$ cat src/rtl/instr_rom_pipe.sv
// Pipelined instruction ROM with a valid/ready fetch interface, flush for branch
// redirects, and a full-pipeline stall whenever the head response is not taken.
module instr_rom_pipe #(
  parameter int                DATA_W       = 32,
  parameter int                ADDR_W       = 16,
  parameter int                DEPTH        = 8,
  parameter int                LATENCY      = 2,
  parameter logic [DATA_W-1:0] DEFAULT_WORD = DATA_W'(32'hD60003E0)
) (
  input  logic              clk,
  input  logic              reset,
  input  logic              req_valid,
  input  logic [ADDR_W-1:0] req_addr,
  output logic              req_ready,
  input  logic              flush,
  output logic              rsp_valid,
  input  logic              rsp_ready,
  output logic [DATA_W-1:0] rsp_data,
  output logic              rsp_oob
);

  typedef struct packed {
    logic              valid;
    logic              oob;
    logic [DATA_W-1:0] data;
  } stage_t;

  localparam int ROM_WORDS = 8;
  localparam logic [31:0] ROM_INIT [ROM_WORDS] = '{
    32'hF8400140, 32'hF8400161, 32'h8B050083, 32'hCB050086,
    32'hAA050087, 32'h8A050088, 32'h8B010002, 32'hF8000142
  };
  localparam logic [ADDR_W:0] DEPTH_C = (ADDR_W+1)'(DEPTH);

  // Word lookup; the zero-extended compare keeps DEPTH == 2**ADDR_W legal.
  function automatic stage_t lookup(input logic [ADDR_W-1:0] addr);
    stage_t          s;
    logic [ADDR_W:0] a_ext;
    a_ext  = {1'b0, addr};
    s.valid = 1'b0;
    s.oob   = (a_ext >= DEPTH_C);
    s.data  = DEFAULT_WORD;
    for (int i = 0; i < ROM_WORDS; i++) begin
      if (i < DEPTH && a_ext == (ADDR_W+1)'(i)) s.data = DATA_W'(ROM_INIT[i]);
    end
    return s;
  endfunction

  stage_t pipe [LATENCY];
  stage_t fetch;
  logic   stall;
  logic   advance;

  assign rsp_valid = pipe[LATENCY-1].valid;
  assign stall     = rsp_valid && !rsp_ready;
  assign req_ready = !stall || flush;
  assign advance   = !stall || flush;

  // NOTE: every variable written here gets a full default first, so no latch can form.
  always_comb begin
    fetch       = lookup(req_addr);
    fetch.valid = req_valid && req_ready;
  end

  // NOTE: only the valid bits are reset; payload bits are don't-care while invalid,
  // and sequential state uses non-blocking assignments so stages shift in lockstep.
  always_ff @(posedge clk) begin
    if (reset) begin
      for (int i = 0; i < LATENCY; i++) pipe[i].valid <= 1'b0;
    end else if (advance) begin
      pipe[0] <= fetch;
      for (int i = 1; i < LATENCY; i++) begin
        pipe[i] <= '{valid: pipe[i-1].valid && !flush,
                     oob:   pipe[i-1].oob,
                     data:  pipe[i-1].data};
      end
    end
  end

  // Invalid responses present the default word and a clear oob flag.
  assign rsp_data = rsp_valid ? pipe[LATENCY-1].data : DEFAULT_WORD;
  assign rsp_oob  = rsp_valid && pipe[LATENCY-1].oob;

endmodule

$ cat config.mk
export PLATFORM = ihp-sg13g2
export DESIGN_NAME = instr_rom_pipe
export DESIGN_NICKNAME = d
export VERILOG_FILES = /design/src/rtl/instr_rom_pipe.sv
export SDC_FILE = /design/constraint.sdc
export NUM_CORES = 1
export LEC_CHECK = 0
export ABC_CLOCK_PERIOD_IN_PS = 1550
export BUFFER_PORTS_ARGS = -buffer_cell sg13g2_buf_2
export CAP_MARGIN = 20
export CORE_MARGIN = 20
export CORE_UTILIZATION = 30
export CTS_CLUSTER_DIAMETER = 60
export DETAILED_ROUTE_END_ITERATION = 7
export GPL_TIMING_DRIVEN = 0
export PLACE_DENSITY_LB_ADDON = 0.12
export SETUP_SLACK_MARGIN = 0.2
export SLEW_MARGIN = 10
export SYNTH_ARGS = -nofsm -noshare
export SYNTH_HDL_FRONTEND = slang
export SYNTH_SLANG_ARGS = --single-unit
$ cat constraint.sdc
create_clock -name clk -period 1.55 [get_ports clk]
set_clock_uncertainty 0.15 [all_clocks]
set_input_delay 0.31 -clock clk [delete_from_list [all_inputs] [get_ports clk]]
set_output_delay 0.31 -clock clk [all_outputs]
set_load 0.03 [all_outputs]
==> results.json, run 1 <==
{
  "run_status": "finished clean",
  "ant_nets": 0,
  "ys_warn_count": 1,
  "taps": 0,
  "gp_congestion": 0.5443,
  "final-setup-viol-count": 0,
  "synth.distinct_cells": 26,
  "portBuffers": 41,
  "post-route-period-util": 0.8918,
  "worst_setup_path_end_kind": "output pin",
  "grt_pass1_wl_um": 9410,
  "clock-sinks": 34,
  "firstDrtPassIters": 4,
  "cts_buffer_depth": 2,
  "layout_setup_ws_ns": 0.1677,
  "crit_fanout": 4,
  "start_util": 0.3106,
  "postLayoutCellArea_um2": 4817,
  "drive_gt1_frac": 0.3074,
  "first_global_vias": 1443,
  "wl_metal3_um": 2899,
  "top_register": "pipe",
  "drv.max_cap_violation_count": 0,
  "post-synth-top-count-cell": "dfrbpq_1",
  "top_regs": "pipe (34)",
  "layout.nets": 312,
  "r2r-start": "pipe[0][67]$_SDFFCE_PN0P_",
  "fin_setup_tns_ns": 0,
  "worstPathRequired_ns": 1.09,
  "synthToLayoutAreaGrowth_pct": 56.54,
  "min_from": "flush",
  "metal2_length_um": 3307,
  "fp.dieW_um": 141.3,
  "clock_latency_ns": 0.22,
  "cts_tree": "built",
  "netlist_top_cells_count": "dfrbpq_1 (34), buf_1 (19), and2_1 (13), mux2_1 (13), nand2_1 (12)",
  "power.density_nw_per_um2": 375.5,
  "drv_fanout": 0,
  "clkTransAtPathRegs_ns": 0.04,
  "synth_top_area_share": 0.5413,
  "netlist_area_um2": 3077,
  "leakage_uw": 0.3529,
  "core.rowCount": 26,
  "start_kind": "register",
  "ys.flop_type": "dfrbpq_1",
  "synthCells": 169,
  "synth_seq_area_share": 0.5413,
  "placed_area_um2": 3883,
  "fmax_mhz": 723.4,
  "wl_um": 6291,
  "min_period_ns": 1.382,
  "synthTopCellsByArea": "dfrbpq_1 (54%), mux2_1 (7.7%), buf_1 (4.5%)",
  "cts_buffers": 9,
  "track_usage": 0.04516,
  "rsz0062_at_grt": "yes",
  "grt_max_degree": 9,
  "cp-startpoint": "pipe[0][67]$_SDFFCE_PN0P_",
  "synth-seq-cells": 34,
  "worst_pin_slew_ns": 0.2070,
  "wl_per_cell_um": 21.25,
  "core_um2": 9907,
  "finalHoldViolations": 0,
  "via_per_inst": 4.463,
  "synth_largest_area_cell": "dfrbpq_1",
  "die_area_um2": 19960,
  "slew_headroom": 0.9174,
  "antenna_found_initial": 0,
  "peakVddDrop_uv": 6998,
  "htreeDepth": 3,
  "die_h_um": 141.3,
  "path_class": "register to output pin",
  "io_pins": 56,
  "drtIter0Drc": 24,
  "drc": 0,
  "top_layer": "Metal4",
  "min_path_type": "input port to register",
  "largest_reg_flops": 34,
  "utilization": 0.4863,
  "diodes": 0,
  "holdBufCountCts": 0,
  "slew_violations": 0,
  "synth_area_per_cell_um2": 18.21,
  "wl_metal4_um": 84,
  "cts_root_buf": "buf_4",
  "cp.arrival_ns": 0.92,
  "post-dp-hpwl_um": 4647,
  "num_vias": 1321,
  "dpl_worst_slack_ns": -0.3816,
  "grt_overflow": 0
}
-- layout by cell type (no fill, tap or decap), drive strengths merged --
cell,synthesis,final
a21o,7,7
a21oi,10,10
a22oi,1,1
and2,13,13
buf,26,102
dfrbpq,34,34
inv,8,14
mux2,13,13
nand2,12,12
nand2b,6,6
nand3,2,2
nand4,1,1
nor2,5,5
nor2b,4,4
nor3,7,7
nor4,4,4
o21ai,11,11
tiehi,1,35
tielo,1,12
xnor2,1,1
xor2,2,2
-- critical path, cell delays in order (launching register included) --
cell	delay, ns
dfrbpq_2	0.20
buf_8	0.07
buf_16	0.07
nor2b_2	0.10
buf_2	0.10
nand2_2	0.07
buf_8	0.09
-- what timing repair did --
item,CTS,global route
pin swaps,1,7
resized for setup,40,39
setup buffers,8,7
setup endpoints to repair,51,44
-- per-layer routing --
metal / vias up / GRT usage
Metal2: 541 / 0.1085
Metal1: 776 / -
Metal4: 0 / 0.002374
Metal3: 4 / 0.07421
Metal5: - / 0
-- kinds of logic (layout without fill, tap and decap cells) --
group / Yosys count / after routing / synth area share
buffers and inverters: 34 / 116 / 0.1038
AO/OA/AOI/OAI: 29 / 29 / 0.09433
XOR/XNOR: 3 / 3 / 0.01415
flip-flops: 34 / 34 / 0.5413
AND/OR/NAND/NOR: 54 / 54 / 0.1651
multiplexers: 13 / 13 / 0.07665
other: 2 / 47 / 0.004717
-- through the flow --
step                      power (µW)  std cells  hold WS [ns]
after global routing            1878        296       0.06087
after detailed placement        1314        265        0.1256
after floorplan                 1273        214        0.1104
final                           1809        296       0.07989
after CTS                       1786        289       0.04611
after global placement          1307        255        0.1242
-- power by group --
part / internal (µW) / switching, µW
Clock: 231 / 217
Combinational: 104 / 93.7
Sequential: 1160 / 3.31
-- worst paths after layout --
check,end,slack (ns),cells past startpoint
setup / recovery,req_ready,0.17,6
hold / removal,pipe[0][67]$_SDFFCE_PN0P_,0.08,2
setup reg to reg,pipe[0][25]$_DFFE_PP_,0.19,11
hold reg to reg,pipe[0][64]$_DFFE_PP_,0.13,2
-- final cells by class --
class | instances | area [µm²]
Clock buffer | 10 | 137.9
Sequential cell | 34 | 1667
Inverter | 8 | 43.55
Multi-Input combinational cell | 99 | 1159
Fill cell | 591 | 5089
Tie cell | 47 | 341.1
Clock inverter | 6 | 32.66
Buffer | 26 | 410.1
Timing Repair Buffer | 66 | 1025
No activity file was read; power rests on OpenSTA's default activity.
==> run 2: changes to the inputs <==
--- a/config.mk
+++ b/config.mk
@@ -8,12 +8,12 @@
 export ABC_CLOCK_PERIOD_IN_PS = 1550
 export BUFFER_PORTS_ARGS = -buffer_cell sg13g2_buf_2
 export CAP_MARGIN = 20
-export CORE_MARGIN = 20
 export CORE_UTILIZATION = 30
 export CTS_CLUSTER_DIAMETER = 60
 export DETAILED_ROUTE_END_ITERATION = 7
 export GPL_TIMING_DRIVEN = 0
 export PLACE_DENSITY_LB_ADDON = 0.12
+export REMOVE_ABC_BUFFERS = 1
 export SETUP_SLACK_MARGIN = 0.2
 export SLEW_MARGIN = 10
 export SYNTH_ARGS = -nofsm -noshare
==> results.json, run 2 (same netlist as run 1, synthesis figures left out) <==
{
  "antenna_found_initial": 0,
  "post-route-period-util": 0.8589,
  "cp_num_buf_inv": 4,
  "post-dp-hpwl_um": 4167,
  "top_regs": "pipe (34)",
  "utilization": 0.4044,
  "use_metal4": 0,
  "worst_pin_slew_ns": 0.2365,
  "via_per_inst": 4.657,
  "crit_top_cell": "buf_2",
  "drv_fanout": 0,
  "layout.cells.non_filler": 268,
  "placed_cells": 245,
  "drtIter0Drc": 67,
  "start_kind": "register",
  "drv.max_cap_violation_count": 0,
  "postLayoutCellArea_um2": 4006,
  "rsz0062_at_grt": "yes",
  "ant_nets": 0,
  "slew_headroom": 0.9057,
  "layout.nets": 285,
  "worstPathRequired_ns": 1.09,
  "die_area_um2": 18570,
  "first_global_vias": 1390,
  "gp_congestion": 0.5465,
  "grtUsagemetal3": 0.07641,
  "grt_overflow": 0,
  "path_class": "register to output pin",
  "crit_path_max_incr_delay_ns": 0.19,
  "portBuffers": 42,
  "crit_fanout": 5,
  "crit_chain": "buf_8, buf_16, buf_2, and2_1, buf_2",
  "most-common-layout-cells": "buf_2 (44), tiehi (35), dfrbpq_1 (34), inv_1 (14)",
  "synthToLayoutAreaGrowth_pct": 30.19,
  "min_path_type": "input port to register",
  "power.density_nw_per_um2": 434.8,
  "die_h_um": 136.3,
  "final-setup-viol-count": 0,
  "core_um2": 9907,
  "drc": 0,
  "busiest_layer": "Metal2",
  "htreeDepth": 3,
  "metal2_usage": 0.09827,
  "cpLargestDelayFamily": "buffers and inverters",
  "cp.arrival_ns": 0.87,
  "peakVddDrop_uv": 6361,
  "clock-sinks": 34,
  "firstDrtPassIters": 4,
  "io_pins": 56,
  "num_vias": 1248,
  "crit_slowest_cell": "dfrbpq_1",
  "holdBufCountCts": 0,
  "leakage_uw": 0.3812,
  "track_usage": 0.04312,
  "min_period_ns": 1.331,
  "clock_latency_ns": 0.22,
  "finalHoldViolations": 0,
  "clkTransAtPathRegs_ns": 0.04,
  "taps": 0,
  "drive_gt1_frac": 0.2612,
  "fmax_mhz": 751.2,
  "diodes": 0,
  "grt_max_degree": 9,
  "start_util": 0.3106,
  "cts_root_buf": "buf_4",
  "placed_area_um2": 3618,
  "fp.dieW_um": 136.3,
  "worst_setup_path_end_kind": "output pin",
  "cts_buffer_depth": 2,
  "nFillCells": 654,
  "cts_buffers": 9,
  "wl_um": 5491,
  "wl_per_cell_um": 20.49,
  "top_register": "pipe",
  "run_status": "finished clean",
  "core.rowCount": 26,
  "slew_violations": 0,
  "final_common_cell": "buf_2",
  "grt_pass1_wl_um": 8524,
  "cts_tree": "built",
  "largest_reg_flops": 34
}
-- run 2: cell count changes in the layout (fill, tap and decap cells not counted), sizes merged --
cell and delta:
buf -28
-- run 2: per-stage QoR --
stage | TNS [ns] | hold WS, ns | total power, µW | setup WS (ns)
after floorplan | -0.9435 | 0.1104 | 1247 | -0.1059
after global placement | -9.872 | 0.1214 | 1284 | -0.5095
after detailed placement | -2.955 | 0.1238 | 1291 | -0.3345
after CTS | 0 | 0.05372 | 1751 | 0.1901
after global routing | 0 | 0.04814 | 1805 | 0.1454
final | 0 | 0.06196 | 1742 | 0.2187
-- run 2: path summary, 6_finish.rpt --
path | start | to | slack, ns | depth (start not counted)
min | flush | pipe[0][67]$_SDFFCE_PN0P_ | 0.06 | 2
max | pipe[0][67]$_SDFFCE_PN0P_ | rsp_data[29] | 0.22 | 5
min reg2reg | pipe[0][62]$_DFFE_PP_ | pipe[0][62]$_DFFE_PP_ | 0.13 | 2
max reg2reg | pipe[0][67]$_SDFFCE_PN0P_ | pipe[0][22]$_DFFE_PP_ | 0.26 | 9
-- run 2: report_power, final --
part	switching [µW]	internal (µW)
sequential	2.76	1160
combinational	79.5	55.9
clock	220	224
total	303	1440
-- run 2: layer usage --
layer | wire length (µm) | vias up
Metal4 | 94 | 0
Metal2 | 2684 | 513
Metal5 | 0 | -
Metal1 | - | 718
Metal3 | 2712 | 17
-- run 2: cell type report --
cell class | instances | area [µm²] | area share
Multi-Input combinational cell | 99 | 1107 | 0.2763
Timing Repair Buffer | 65 | 685.8 | 0.1712
Tie cell | 47 | 341.1 | 0.08514
Clock buffer | 9 | 130.6 | 0.03261
Sequential cell | 34 | 1666 | 0.4158
Inverter | 8 | 43.55 | 0.01087
Clock inverter | 6 | 32.66 | 0.008152
-- run 2: repair_timing --
action                     in CTS  in global routing
setup endpoints to repair      48                 26
pin swaps                       0                  3
setup buffers                   2                  6
hold endpoints to repair        0                  0
resized for setup              22                  6
